File: config.mk
export PLATFORM = asap7
export DESIGN_NAME = pipeline_hazard_ctrl_flat
export DESIGN_NICKNAME = d
export VERILOG_FILES = /design/src/rtl/pipeline_hazard_ctrl_if.sv /design/src/rtl/pipeline_hazard_ctrl.sv /design/src/flat_wrapper.sv
export SDC_FILE = /design/constraint.sdc
export NUM_CORES = 1
export LEC_CHECK = 0
export BUFFER_PORTS_ARGS = -buffer_cell BUFx2_ASAP7_75t_R
export CORE_MARGIN = 3
export CORE_UTILIZATION = 46
export CORNER = TC
export CTS_CLUSTER_SIZE = 16
export DETAILED_ROUTE_END_ITERATION = 12
export GPL_TIMING_DRIVEN = 0
export PLACE_DENSITY = 0.82
export SLEW_MARGIN = 10
export SYNTH_ARGS = -nofsm -noshare
export SYNTH_HDL_FRONTEND = slang
export SYNTH_SLANG_ARGS = --single-unit
File: constraint.sdc
# times in ps, capacitances in fF
create_clock -name clk -period 320 [get_ports clk]
set_input_delay 16 -clock clk [delete_from_list [all_inputs] [get_ports clk]]
set_output_delay 16 -clock clk [all_outputs]
set_load 2 [all_outputs]
File: src/rtl/pipeline_hazard_ctrl_if.sv
// Pipeline hazard controller bundle.
// Carries the per-stage register indices and control bits from the pipeline
// and the data-memory handshake into the controller. It also carries the
// stage enables, flushes and forward selects back out.
//   master : the hazard controller (drives enables/flushes/fwd/dmem_req)
//   slave  : the pipeline datapath + data memory side
interface pipeline_hazard_ctrl_if #(
  parameter int REG_W = 5
);
  logic [REG_W-1:0] id_rs, id_rt;
  logic             id_use_rs, id_use_rt;
  logic [REG_W-1:0] ex_rs, ex_rt, ex_rd;
  logic             ex_reg_write, ex_mem_read, ex_branch_tkn;
  logic [REG_W-1:0] mem_rd;
  logic             mem_reg_write, mem_access;
  logic [REG_W-1:0] wb_rd;
  logic             wb_reg_write;
  logic             dmem_ack;
  logic             dmem_req;
  logic             pc_en, ifid_en, idex_en, exmem_en, memwb_en;
  logic             ifid_flush, idex_flush, memwb_flush;
  logic [1:0]       fwd_a, fwd_b;
  logic             mem_err;

  modport master (
    input  id_rs, id_rt, id_use_rs, id_use_rt, ex_rs, ex_rt, ex_rd,
           ex_reg_write, ex_mem_read, ex_branch_tkn, mem_rd, mem_reg_write,
           mem_access, wb_rd, wb_reg_write, dmem_ack,
    output dmem_req, pc_en, ifid_en, idex_en, exmem_en, memwb_en,
           ifid_flush, idex_flush, memwb_flush, fwd_a, fwd_b, mem_err
  );

  modport slave (
    output id_rs, id_rt, id_use_rs, id_use_rt, ex_rs, ex_rt, ex_rd,
           ex_reg_write, ex_mem_read, ex_branch_tkn, mem_rd, mem_reg_write,
           mem_access, wb_rd, wb_reg_write, dmem_ack,
    input  dmem_req, pc_en, ifid_en, idex_en, exmem_en, memwb_en,
           ifid_flush, idex_flush, memwb_flush, fwd_a, fwd_b, mem_err
  );
endinterface

File: src/rtl/pipeline_hazard_ctrl.sv
// pipeline_hazard_ctrl
// Central sequencer for the IF/ID, ID/EX, EX/MEM and MEM/WB registers of a
// 5-stage pipeline. It stalls on RAW hazards and squashes wrong-path
// instructions on taken branches. It runs the data-memory req/ack handshake
// with a timeout, and drives the PC/stage enables and flushes.
// Optional feature macro: FORWARD_EN. When it is defined, only load-use
// stalls and the EX operand forward selects are driven. When it is
// undefined, the controller stalls until the producer reaches WB, and the
// forward selects are tied to 00.
// Ports:
//   clk  - clock, rising edge
//   rst  - asynchronous active-high reset
//   bus  - pipeline_hazard_ctrl_if.master:
//            stage indices/controls and dmem_ack in;
//            dmem_req, stage enables/flushes, fwd_a/fwd_b and mem_err out
// Every output except mem_err is combinational from the state and inputs.
module pipeline_hazard_ctrl #(
  parameter int REG_W       = 5,
  parameter int MEM_TIMEOUT = 64,
  parameter int TO_W        = 7
) (
  input logic                    clk,
  input logic                    rst,
  pipeline_hazard_ctrl_if.master bus
);
  typedef enum logic [1:0] {RUN, MEM_WAIT, ERROR} state_t;

  localparam logic [REG_W-1:0] R0      = '0;
  localparam logic [TO_W-1:0]  TO_LAST = TO_W'(MEM_TIMEOUT - 1);

  state_t          state;
  logic [TO_W-1:0] to_cnt;
  logic            mem_err_q;
  logic            hazard;
  logic [1:0]      fwd_a_c, fwd_b_c;

  // A used source that matches a writing, non-r0 destination.
  function automatic logic raw(input logic [REG_W-1:0] src, input logic use_src,
                               input logic [REG_W-1:0] dst, input logic wr);
    return use_src && wr && (dst != R0) && (src == dst);
  endfunction

`ifdef FORWARD_EN
  // The youngest producer wins, so EX/MEM is checked before MEM/WB.
  function automatic logic [1:0] fwd_sel(input logic [REG_W-1:0] src,
                                         input logic [REG_W-1:0] m_rd, input logic m_wr,
                                         input logic [REG_W-1:0] w_rd, input logic w_wr);
    if (m_wr && m_rd != R0 && m_rd == src) return 2'b10;
    if (w_wr && w_rd != R0 && w_rd == src) return 2'b01;
    return 2'b00;
  endfunction

  // A load result only exists after MEM, so a load-use pair cannot be forwarded.
  assign hazard  = raw(bus.id_rs, bus.id_use_rs, bus.ex_rd, bus.ex_mem_read)
                 | raw(bus.id_rt, bus.id_use_rt, bus.ex_rd, bus.ex_mem_read);
  assign fwd_a_c = fwd_sel(bus.ex_rs, bus.mem_rd, bus.mem_reg_write, bus.wb_rd, bus.wb_reg_write);
  assign fwd_b_c = fwd_sel(bus.ex_rt, bus.mem_rd, bus.mem_reg_write, bus.wb_rd, bus.wb_reg_write);
`else
  // There is no bypass path. The regfile writes in the first half-cycle, so
  // a producer in WB is already visible and only EX and MEM producers stall.
  assign hazard  = raw(bus.id_rs, bus.id_use_rs, bus.ex_rd,  bus.ex_reg_write)
                 | raw(bus.id_rt, bus.id_use_rt, bus.ex_rd,  bus.ex_reg_write)
                 | raw(bus.id_rs, bus.id_use_rs, bus.mem_rd, bus.mem_reg_write)
                 | raw(bus.id_rt, bus.id_use_rt, bus.mem_rd, bus.mem_reg_write);
  assign fwd_a_c = 2'b00;
  assign fwd_b_c = 2'b00;
`endif

  always_ff @(posedge clk or posedge rst) begin
    if (rst) begin
      state     <= RUN;
      to_cnt    <= '0;
      mem_err_q <= 1'b0;
    end else begin
      case (state)
        RUN: begin
          if (bus.mem_access && !bus.dmem_ack) begin
            state  <= MEM_WAIT;
            to_cnt <= '0;
          end
        end
        MEM_WAIT: begin
          if (bus.dmem_ack) begin
            state  <= RUN;
            to_cnt <= '0;
          end else if (to_cnt == TO_LAST) begin
            state     <= ERROR;
            mem_err_q <= 1'b1;
          end else begin
            to_cnt <= to_cnt + 1'b1;
          end
        end
        ERROR:   mem_err_q <= 1'b1;
        default: state <= RUN;
      endcase
    end
  end

  // Enables are {pc, ifid, idex, exmem, memwb}; flushes are {ifid, idex, memwb}.
  logic       req;
  logic [4:0] en;
  logic [2:0] fl;
  logic [1:0] fa, fb;

  always_comb begin
    req = 1'b0;
    en  = '0;
    fl  = '0;
    fa  = 2'b00;
    fb  = 2'b00;
    if (rst) begin
      fl = 3'b111;
    end else begin
      fa = fwd_a_c;
      fb = fwd_b_c;
      case (state)
        RUN: begin
          req = bus.mem_access;
          if (bus.mem_access && !bus.dmem_ack) begin
            en = '0;                // first cycle of a wait: freeze everything
          end else if (bus.ex_branch_tkn) begin
            en = '1;                // squash overrides any stall
            fl = 3'b110;
          end else if (hazard) begin
            en = 5'b00111;          // hold PC and IF/ID, load a bubble into ID/EX
            fl = 3'b010;
          end else begin
            en = '1;
          end
        end
        MEM_WAIT: req = bus.mem_access;   // frozen, including the ack cycle
        default:  ;                       // ERROR: everything held, no request
      endcase
    end
  end

  assign bus.dmem_req    = req;
  assign bus.pc_en       = en[4];
  assign bus.ifid_en     = en[3];
  assign bus.idex_en     = en[2];
  assign bus.exmem_en    = en[1];
  assign bus.memwb_en    = en[0];
  assign bus.ifid_flush  = fl[2];
  assign bus.idex_flush  = fl[1];
  assign bus.memwb_flush = fl[0];
  assign bus.fwd_a       = fa;
  assign bus.fwd_b       = fb;
  assign bus.mem_err     = mem_err_q;
endmodule
File: src/flat_wrapper.sv
// flat-port wrapper written by rule: the top's interface ports become plain ports
module pipeline_hazard_ctrl_flat 
#(
  parameter int REG_W       = 5,
  parameter int MEM_TIMEOUT = 64,
  parameter int TO_W        = 7
)
  (clk, rst, bus_id_rs, bus_id_rt, bus_id_use_rs, bus_id_use_rt, bus_ex_rs, bus_ex_rt, bus_ex_rd, bus_ex_reg_write, bus_ex_mem_read, bus_ex_branch_tkn, bus_mem_rd, bus_mem_reg_write, bus_mem_access, bus_wb_rd, bus_wb_reg_write, bus_dmem_ack, bus_dmem_req, bus_pc_en, bus_ifid_en, bus_idex_en, bus_exmem_en, bus_memwb_en, bus_ifid_flush, bus_idex_flush, bus_memwb_flush, bus_fwd_a, bus_fwd_b, bus_mem_err);
  pipeline_hazard_ctrl_if #(.REG_W(REG_W)) bus_i ();
  input logic clk;
  input logic rst;
  input wire logic [$bits(bus_i.id_rs)-1:0] bus_id_rs;
  input wire logic [$bits(bus_i.id_rt)-1:0] bus_id_rt;
  input wire logic [$bits(bus_i.id_use_rs)-1:0] bus_id_use_rs;
  input wire logic [$bits(bus_i.id_use_rt)-1:0] bus_id_use_rt;
  input wire logic [$bits(bus_i.ex_rs)-1:0] bus_ex_rs;
  input wire logic [$bits(bus_i.ex_rt)-1:0] bus_ex_rt;
  input wire logic [$bits(bus_i.ex_rd)-1:0] bus_ex_rd;
  input wire logic [$bits(bus_i.ex_reg_write)-1:0] bus_ex_reg_write;
  input wire logic [$bits(bus_i.ex_mem_read)-1:0] bus_ex_mem_read;
  input wire logic [$bits(bus_i.ex_branch_tkn)-1:0] bus_ex_branch_tkn;
  input wire logic [$bits(bus_i.mem_rd)-1:0] bus_mem_rd;
  input wire logic [$bits(bus_i.mem_reg_write)-1:0] bus_mem_reg_write;
  input wire logic [$bits(bus_i.mem_access)-1:0] bus_mem_access;
  input wire logic [$bits(bus_i.wb_rd)-1:0] bus_wb_rd;
  input wire logic [$bits(bus_i.wb_reg_write)-1:0] bus_wb_reg_write;
  input wire logic [$bits(bus_i.dmem_ack)-1:0] bus_dmem_ack;
  output wire logic [$bits(bus_i.dmem_req)-1:0] bus_dmem_req;
  output wire logic [$bits(bus_i.pc_en)-1:0] bus_pc_en;
  output wire logic [$bits(bus_i.ifid_en)-1:0] bus_ifid_en;
  output wire logic [$bits(bus_i.idex_en)-1:0] bus_idex_en;
  output wire logic [$bits(bus_i.exmem_en)-1:0] bus_exmem_en;
  output wire logic [$bits(bus_i.memwb_en)-1:0] bus_memwb_en;
  output wire logic [$bits(bus_i.ifid_flush)-1:0] bus_ifid_flush;
  output wire logic [$bits(bus_i.idex_flush)-1:0] bus_idex_flush;
  output wire logic [$bits(bus_i.memwb_flush)-1:0] bus_memwb_flush;
  output wire logic [$bits(bus_i.fwd_a)-1:0] bus_fwd_a;
  output wire logic [$bits(bus_i.fwd_b)-1:0] bus_fwd_b;
  output wire logic [$bits(bus_i.mem_err)-1:0] bus_mem_err;
  assign bus_i.id_rs = bus_id_rs;
  assign bus_i.id_rt = bus_id_rt;
  assign bus_i.id_use_rs = bus_id_use_rs;
  assign bus_i.id_use_rt = bus_id_use_rt;
  assign bus_i.ex_rs = bus_ex_rs;
  assign bus_i.ex_rt = bus_ex_rt;
  assign bus_i.ex_rd = bus_ex_rd;
  assign bus_i.ex_reg_write = bus_ex_reg_write;
  assign bus_i.ex_mem_read = bus_ex_mem_read;
  assign bus_i.ex_branch_tkn = bus_ex_branch_tkn;
  assign bus_i.mem_rd = bus_mem_rd;
  assign bus_i.mem_reg_write = bus_mem_reg_write;
  assign bus_i.mem_access = bus_mem_access;
  assign bus_i.wb_rd = bus_wb_rd;
  assign bus_i.wb_reg_write = bus_wb_reg_write;
  assign bus_i.dmem_ack = bus_dmem_ack;
  assign bus_dmem_req = bus_i.dmem_req;
  assign bus_pc_en = bus_i.pc_en;
  assign bus_ifid_en = bus_i.ifid_en;
  assign bus_idex_en = bus_i.idex_en;
  assign bus_exmem_en = bus_i.exmem_en;
  assign bus_memwb_en = bus_i.memwb_en;
  assign bus_ifid_flush = bus_i.ifid_flush;
  assign bus_idex_flush = bus_i.idex_flush;
  assign bus_memwb_flush = bus_i.memwb_flush;
  assign bus_fwd_a = bus_i.fwd_a;
  assign bus_fwd_b = bus_i.fwd_b;
  assign bus_mem_err = bus_i.mem_err;
  pipeline_hazard_ctrl #(.REG_W(REG_W), .MEM_TIMEOUT(MEM_TIMEOUT), .TO_W(TO_W)) u_core (.clk(clk), .rst(rst), .bus(bus_i));
endmodule
==> results of run 1 <==
cells by family after synthesis:
group | count (synthesis) | share of synthesized area [%]
xor+xnor | 15 | 17.6
compound gates | 33 | 26.2
flops | 10 | 27.7
other cells | 2 | 0.639
buf+inv | 24 | 9.48
simple gates | 25 | 18.4
sequential cells by signal, indices dropped and copies added, names as in the netlist:
| register | count |
|---|---|
| u_core.state | 2 |
| u_core.bus.mem_err | 1 |
| u_core.to_cnt | 7 |
worst max path at each step:
stage | startpoint | to | cells after the start
5_1_grt | u_core.to_cnt[0] | u_core.to_cnt[2] | 6
3_3_place_gp | u_core.to_cnt[0] | u_core.to_cnt[3] | 6
6_report | u_core.to_cnt[0] | u_core.to_cnt[3] | 6
2_1_floorplan | u_core.to_cnt[0] | u_core.to_cnt[3] | 6
3_5_place_dp | u_core.to_cnt[0] | u_core.to_cnt[3] | 6
4_1_cts | u_core.to_cnt[0] | u_core.to_cnt[3] | 6
metal layers:
metal,global-route usage [%],routed length [um]
M2,4.71,92
M3,6.16,159
M4,3.54,64
M5,2.73,56
M6,0,0
M7,0,0
through the flow:
stage               worst slack [ps]  cells  hold slack [ps]  total power, mW
floorplan                       29.2    121             18.1            0.115
global placement                21.9    197             46.0            0.136
detailed placement              20.4    197             46.9            0.138
CTS                             18.1    200             2.48            0.159
global route                    10.8    200             3.58            0.165
finish                          16.8    200             2.23            0.158
power by group:
group          total (mW)  leakage (nW)  internal (mW)  switching, mW
Sequential         0.0485          1.54         0.0381         0.0104
Combinational      0.0888          11.4         0.0457         0.0431
Clock              0.0206         0.205        0.00963         0.0110
cells in the mapped netlist:
master,n
XNOR2x2,14
AO32x1,1
OR3x1,2
DFFASRHQNx1,10
OR5x1,2
INVx2,1
NOR2x1,2
NAND2x1,3
AND2x2,4
AOI22x1,2
TIELOx1,1
OR4x1,3
BUFx2,8
AND4x1,3
TIEHIx1,1
OAI21x1,4
AOI21x1,3
AO21x1,12
OR2x6,1
NOR3x1,1
OA21x2,6
INVx1,15
OA222x2,1
OA211x2,3
XOR2x2,1
AND3x1,3
AOI211x1,1
AND5x1,1
area by class of cell:
cell class                 instances  area (sq um)  share of cell area [%]
tie                               14         0.612                    3.34
clock buffer                       3         0.219                    1.19
multi-input combinational         73          8.51                    46.5
buffer                             8         0.583                    3.18
inverter                          16         0.714                    3.90
sequential                        10          3.79                    20.7
timing repair buffer              38          2.77                    15.1
tap                               38          1.11                    6.05
==> impl_results.md, run 1 <==
- Status: finished clean
- Post-synthesis cell count: 109
- Critical path's slowest cell: DFFASRHQNx1
- Crit Path Max Fanout: 5
- Setup Buffers After CTS: 0
- CTS Hold Bufs: 0
- Max Clk Rate: 3300 MHz
- Commonest non-fill, non-tap cell in the layout: BUFx2
- Die H: 11.5 um
- Power per standard cell area: 8630 nW/um^2
- First-pass GRT wire length: 575 um
- Worst EP arrival: between 300 and 400 ps
- Std cell rows: 19
- CTS max path bufs: 2
- Mapped cell area: 13.7 sq um
- Setup TNS: 0 ps
- Crit. End Element: flip-flop
- Syn_area_per_cell: 0.126 sq um
- CP Cell Sequence: OR2x6, OR3x1, OR5x1, AO21x1, OA211x2, INVx2
- Detailed-route via count: between 1000 and 1500
- Final hold violation count: 0
- Crit Path Class: reg2reg
- Final core occ: 66.1%
- RSZ-0062 raised after global routing: no
- Fraction of layout cells with a size suffix above 1: 49.4%
- # diodes: 0
- IO buf count: 38
- Max transition margin: 70.4%
- CTS buffer count: 3
- Period Utilization, post-route: a little over nine tenths
- DIE WIDTH: 11.5 um
- Clk_skew: about 2.2 ps
- Top Ports: 60
- Synth area leader: DFFASRHQNx1
- Top post-synthesis cells by area: DFFASRHQNx1 (28%), XNOR2x2 (16%), AO21x1 (7.7%), INVx1 (4.8%), OA21x2 (4.5%)
- Starting Density: 49.4%
- Remaining Overflow, GRT: 0
- Critical Path RT: about 340 ps
- Synth-to-layout area growth: 33.8%
- Worst-path clk slew: 17 ps
- Crit Reg-Reg Startpoint: u_core.to_cnt[0]
- Core area: between 20 and 30 sq um
- HP Class: in2async
- Routed wire length: 374 um
- Cell leakage power: 13.1 nW
- Family with the most delay on the worst path: simple AND/OR/NAND/NOR gates
- Commonest cells after routing, fill and taps aside: BUFx2 (49), INVx1 (15), XNOR2x2 (14)
- ANT nets after route: 0
- Seq/Total Area, Yosys: 27.7%
- Synthesized flop and latch total: 10
- Nets: 210
- Crit path launch type: flip-flop
- Max-slew violation count: 0
- Placed standard-cell area: 18.1 sq um
- Die ar.: 131 sq um
- Synth cell types: 28
- Total of max-cap violations: 0
- Vias in the first global route: 1159
- 1st-iter DRT viols: 32
- Routability cong.: 0.513
- Yosys top cell area share: 27.7%
- Via density per instance: 5.97
- H-tree depth: 1
- Post_cts resized: 0
- CP Buf/Inv Count: 1
- Worst R2R Path Depth: 6
- Final min period: 303 ps
- R2R Path End: u_core.to_cnt[3]
- Post-DR wirelength/cell: approximately 1.9 um
- Final setup fails: 0
- TritonRoute pass-1 iters: 2
- CTS tree: built
- Clock latency at the later pin of the worst-skew pair: 38 ps
- CTS sink cnt: 10
- Synth Warn #: 1
- # DRC: 0
- Delay of the slowest critical-path stage: ~70 ps
- Fin area: 18.3 sq um
- Peak VDD IR: 3630 uV
- Total GRT Usage: 3.41%
- Post-DP HPWL: about 350 um
- Slew @ Worst Pin: 94.6 ps
- Largest net degree at the start of global routing: 13
- R2R Setup Slk: around 17 ps
- CTS root buffer: BUFx2
- Fillers: approximately 140
No activity file was read; power rests on OpenSTA's default activity.
==> run 2, diff against run 1 <==
--- a/config.mk
+++ b/config.mk
@@ -7,13 +7,12 @@
 export LEC_CHECK = 0
 export BUFFER_PORTS_ARGS = -buffer_cell BUFx2_ASAP7_75t_R
 export CORE_MARGIN = 3
-export CORE_UTILIZATION = 46
+export CORE_UTILIZATION = 49
 export CORNER = TC
 export CTS_CLUSTER_SIZE = 16
 export DETAILED_ROUTE_END_ITERATION = 12
-export GPL_TIMING_DRIVEN = 0
-export PLACE_DENSITY = 0.82
-export SLEW_MARGIN = 10
+export PLACE_DENSITY = 0.86
+export SLEW_MARGIN = 25
 export SYNTH_ARGS = -nofsm -noshare
 export SYNTH_HDL_FRONTEND = slang
 export SYNTH_SLANG_ARGS = --single-unit
==> constraint.sdc (replaced) <==
# times in ps, capacitances in fF
create_clock -name clk -period 360 [get_ports clk]
set_input_delay 18 -clock clk [delete_from_list [all_inputs] [get_ports clk]]
set_output_delay 18 -clock clk [all_outputs]
set_load 2 [all_outputs]
==> run 2 against run 1 <==
Power fell by 13%. Critical path depth stayed put. Register-to-register slack gained 36 ps. Cell area shrank 3.5%. Critical path type unchanged. Utilization is 3.3 points higher. Wire length increased by 0.53%. Global-route usage up 0.24 points. Setup slack better by 36 ps. Critical endpoint is now u_core.to_cnt[1].
==> impl_results.md, run 2 (synthesis results as in run 1) <==
- # DRC: 0
- Routed wire length: 376 um
- Crit Path Max Fanout: 5
- Placed cells: around 190
- Vias in the first global route: 1187
- Wl on M2: 89 um
- Core area: 25.5 sq um
- R2R Setup Slk: 53 ps
- RSZ-0062 raised after global routing: no
- CTS root buffer: BUFx2
- Post_cts resized: 0
- # diodes: 0
- Nets: 202
- Post-DR wirelength/cell: 1.98 um
- Routability cong.: 0.475
- Commonest cells after routing, fill and taps aside: BUFx2 (41), INVx1 (15), XNOR2x2 (14)
- Remaining Overflow, GRT: 0
- Slew @ Worst Pin: 97.1 ps
- Starting Density: 53.8%
- Period Utilization, post-route: 85.3%
- CTS max path bufs: 2
- Max-slew violation count: 0
- M3 Wirelength: roughly 160 um
- Total of max-cap violations: 0
- Fraction of layout cells with a size suffix above 1: 46.8%
- Power per standard cell area: between 7000 and 8000 nW/um^2
- Power Total: 0.138 mW
- TritonRoute pass-1 iters: 2
- 1st-iter DRT viols: 14
- Crit path launch type: flip-flop
- Crit Reg-Reg Startpoint: u_core.to_cnt[0]
- Final setup fails: 0
- R2R Path End: u_core.to_cnt[1]
- Biggest register: u_core.to_cnt
- M4 wire len: 70 um
- Std cell rows: 18
- CTS Hold Bufs: 0
- Cell leakage power: 12.2 nW
- Setup TNS: 0 ps
- Max Clk Rate: 3260 MHz
- Flip-flop count of the largest register after layout: 7
- Detailed-route via count: ~1100
- CTS tree: built
- Crit Path Class: reg2reg
- First-pass GRT wire length: 567 um
- Worst EP arrival: between 300 and 400 ps
- Worst R2R Path Depth: 6
- HP Class: in2async
- Clock latency at the later pin of the worst-skew pair: about 38 ps
- Fillers: 143
- Synth-to-layout area growth: 29.1%
- CTS sink cnt: 10
- IO buf count: 38
- Peak VDD IR: 5130 uV
- Worst-path clk slew: 18 ps
- Die H: 11.3 um
- Post-DP HPWL: 349 um
- DIE WIDTH: 11.3 um
- Crit. End Element: flip-flop
- Via density per instance: just under 6
- Total GRT Usage: 3.66%
- Final hold violation count: 0
- Die ar.: 127 sq um
- ANT nets after route: 0
- Critical Path RT: 382 ps
- Critical Path Most Common Cell: AO21x1
- Commonest non-fill, non-tap cell in the layout: BUFx2
- Critical path's slowest cell: DFFASRHQNx1
- Setup Buffers After CTS: 0
- Final min period: 307 ps
- Clk_skew: around 2.5 ps
- Max transition margin: ~70%
- Post-Layout Cell Count: 190
- Status: finished clean
- Top Ports: 60
- Largest net degree at the start of global routing: 13
- H-tree depth: 1
- CTS buffer count: 3
- CP Cell Sequence: OR2x6, OR3x1, OR5x1, NAND2x1, AO21x1, AO21x1
- Delay of the slowest critical-path stage: 71 ps
## run 2: cell count changes in the layout (fill, tap and decap cells not counted)
cell,previous run,this run
BUFx2,49,41
## run 2: power breakdown
part / leakage (nW) / internal (mW) / total [mW] / switching, mW
clock network: 0.205 / 0.00856 / 0.0183 / 0.00978
logic: 10.5 / 0.0381 / 0.0761 / 0.0380
registers: 1.54 / 0.0339 / 0.0431 / 0.00922
## run 2: per-stage QoR
stage / utilization (%) / hold slack, ps / setup WS [ps] / instance area [sq um]
6_report: 69.4 / 3.99 / 53.1 / 17.7
3_3_place_gp: 68.6 / 48.0 / 62.8 / 17.5
5_1_grt: 69.4 / 3.58 / 45.2 / 17.7
4_1_cts: 69.4 / 4.29 / 54.0 / 17.7
3_5_place_dp: 68.6 / 48.9 / 56.0 / 17.5
2_1_floorplan: - / 20.1 / 69.2 / 14.2
## run 2: per-layer routing
layer / vias to the layer above / part of all wire [%] / global-route usage [%]
M4: 31 / 19 / 3.86
M2: 580 / 24 / 4.76
M7: - / 0 / 0
M5: 0 / 15 / 3.32
M1: 448 / - / -
M3: 72 / 42 / 6.49
M6: 0 / 0 / 0
## run 2: layout make-up
type,instances,area (sq um),share of cell area (%)
multi-input cells,73,8.51,48.2
clock buffers,3,0.219,1.24
flip-flops and latches,10,3.79,21.5
inverters,16,0.714,4.04
tie cells,14,0.612,3.47
well taps,36,1.05,5.94
repair buffers,38,2.77,15.7
## run 2: worst max path at each step
stage	startpoint	to	cells past startpoint
floorplan	u_core.to_cnt[0]	u_core.to_cnt[3]	6
global placement	u_core.to_cnt[0]	u_core.to_cnt[3]	6
detailed placement	u_core.to_cnt[0]	u_core.to_cnt[1]	6
CTS	u_core.to_cnt[0]	u_core.to_cnt[3]	6
global route	u_core.to_cnt[0]	u_core.to_cnt[1]	6
finish	u_core.to_cnt[0]	u_core.to_cnt[1]	6
## run 2: critical path, delay by kind of cell (launching register included)
family / cells / cell delay (ps)
simple gates: 4 / 176
flops: 1 / 71
compound gates: 2 / 42
==> run 3, diff against run 2 <==
--- a/config.mk
+++ b/config.mk
@@ -5,13 +5,15 @@
 export SDC_FILE = /design/constraint.sdc
 export NUM_CORES = 1
 export LEC_CHECK = 0
+export ABC_AREA = 0
 export BUFFER_PORTS_ARGS = -buffer_cell BUFx2_ASAP7_75t_R
 export CORE_MARGIN = 3
-export CORE_UTILIZATION = 49
+export CORE_UTILIZATION = 51
 export CORNER = TC
+export CTS_BUF_LIST = BUFx2_ASAP7_75t_R
 export CTS_CLUSTER_SIZE = 16
 export DETAILED_ROUTE_END_ITERATION = 12
-export PLACE_DENSITY = 0.86
+export PLACE_DENSITY = 0.89
 export SLEW_MARGIN = 25
 export SYNTH_ARGS = -nofsm -noshare
 export SYNTH_HDL_FRONTEND = slang
==> run 3 against run 2 <==
Via count grew 6.0%. Sequential cell count unchanged. Clock power is 14% higher. Count of clock-buffer cells in the layout did not move. Critical path depth unchanged. Worst hold slack lost 1.9 ps. Die area down 1.8%. Non-clock buffer count unchanged. Critical endpoint is now u_core.to_cnt[3]. Largest cell class unchanged.
==> impl_results.md, run 3 (synthesis results as in run 1) <==
- IO buf count: 38
- Setup Buffers After CTS: 0
- Commonest cells after routing, fill and taps aside: BUFx2 (41), INVx1 (15), XNOR2x2 (14)
- Setup TNS: 0 ps
- 1st-iter DRT viols: 19
- Post-DR wirelength/cell: 2.02 um
- Max Clk Rate: roughly 3300 MHz
- TritonRoute pass-1 iters: 2
- Critical Path RT: 384 ps
- Post-DP HPWL: around 350 um
- Top Ports: 60
- Delay of the slowest critical-path stage: 73 ps
- Vias in the first global route: around 1200
- Fin area: 17.7 sq um
- M3 Wirelength: around 150 um
- Routed wire length: 386 um
- Commonest non-fill, non-tap cell in the layout: BUFx2
- Status: finished clean
- Slew @ Worst Pin: 98.8 ps
- Multi-input logic area: 8.51 sq um
- Worst EP arrival: 331 ps
- Crit path launch type: flip-flop
- Max-slew violation count: 0
- M4 wire len: just under 80 um
- Crit Path Max Fanout: 5
- Largest net degree at the start of global routing: 13
- RSZ-0062 raised after global routing: no
- Wl on M2: 94 um
- CTS root buffer: BUFx2
- H-tree depth: 1
- Max transition margin: 69.1%
- Die ar.: 125 sq um
- Clk_skew: between 2 and 3 ps
- Period Utilization, post-route: 85.2%
- Die H: 11.2 um
- Fillers: between 100 and 150
- Sequential Power Share: 30.7%
- Remaining Overflow, GRT: 0
- CTS max path bufs: 2
- Clock latency at the later pin of the worst-skew pair: ~40 ps
- HP Class: in2async
- Critical path's slowest cell: DFFASRHQNx1
- Family with the most delay on the worst path: simple AND/OR/NAND/NOR gates
- Worst R2R Path Depth: 6
- Post-Place Setup Slack: 57.3 ps
- Clock Power Share: 14.8%
- Switch Pwr: 0.0594 mW
- Flip-flop count of the largest register after layout: 7
- Starting Density: a little over half
- Register area: roughly 3.8 sq um
- Detailed-route via count: 1199
- CP Buf/Inv Count: 1
- # DRC: 0
- Cell leakage power: 12.3 nW
- CTS Hold Bufs: 0
- Routability cong.: 0.482
- Crit. End Element: flip-flop
- # diodes: 0
- Std cell rows: 18
- CTS tree: built
- Stages on worst setup path: 6
- Internal Pwr Total: 0.0811 mW
- Worst-path clk slew: between 20 and 25 ps
- Crit Path Class: reg2reg
- Fraction of layout cells with a size suffix above 1: 47.1%
- Power per standard cell area: 7920 nW/um^2
- Final setup fails: 0
- Total GRT Usage: 3.82%
- CTS sink cnt: 10
- Peak VDD IR: 2870 uV
- Combinational share of power: 54.5%
- Final min period: between 300 and 400 ps
- Total of max-cap violations: 0
- First-pass GRT wire length: 585 um
- Biggest register: u_core.to_cnt
- Placed standard-cell area: ~17 sq um
- Post_cts resized: 0
- Via density per instance: 6.28
- Core area: about 25 sq um
- Nets: 202
- DIE WIDTH: 11.2 um
- Synth-to-layout area growth: 29.5%
- Final hold violation count: 0
- CTS buffer count: 3
- Final WS setup: approximately 53 ps
- Sw frac: between 40% and 50%
- ANT nets after route: 0
- CP Cell Sequence: OR2x6, OR3x1, OR5x1, AO21x1, OA211x2, INVx2
-- run 3: final timing paths --
kind	start	to	slack (ps)
max	u_core.to_cnt[0]	u_core.to_cnt[3]	53
min	rst	u_core.to_cnt[6]	2
max reg2reg	u_core.to_cnt[0]	u_core.to_cnt[3]	53
min reg2reg	u_core.to_cnt[6]	u_core.to_cnt[6]	64
max in group asynchronous	rst	u_core.to_cnt[0]	332
min in group clk	bus_mem_access	u_core.state[0]	14
-- run 3: area by class of cell --
class,instances,area share (%)
Inverter,16,4.03
Timing Repair Buffer,38,15.6
Sequential cell,10,21.4
Clock inverter,1,0.329
Tap cell,36,5.92
Clock buffer,3,1.23
Multi-Input combinational cell,73,48.0
Tie cell,14,3.45
-- run 3: per-stage QoR --
step	total power, mW	hold WS, ps	util [%]	cells
after floorplan	0.103	20.1	-	121
after global placement	0.117	47.3	70.0	187
after detailed placement	0.120	48.2	70.0	187
after CTS	0.141	1.00	71.1	191
after global routing	0.147	3.78	71.1	191
final	0.140	2.13	71.1	191
-- run 3: power by group through the flow --
| stage | Clock, mW | Sequential [mW] | Combinational (mW) |
|---|---|---|---|
| after detailed placement | 0 | 0.0437 | 0.0763 |
| after global placement | 0 | 0.0432 | 0.0742 |
| after CTS | 0.0210 | 0.0430 | 0.0765 |
| after floorplan | 0 | 0.0426 | 0.0600 |
| final | 0.0208 | 0.0431 | 0.0765 |
| after global routing | 0.0223 | 0.0436 | 0.0806 |
-- run 3: routing by layer --
| layer | track usage [%] | share of wire (%) |
|---|---|---|
| M5 | 3.82 | 17 |
| M2 | 5.64 | 24 |
| M7 | 0 | 0 |
| M6 | 0 | 0 |
| M3 | 5.92 | 38 |
| M4 | 4.05 | 20 |
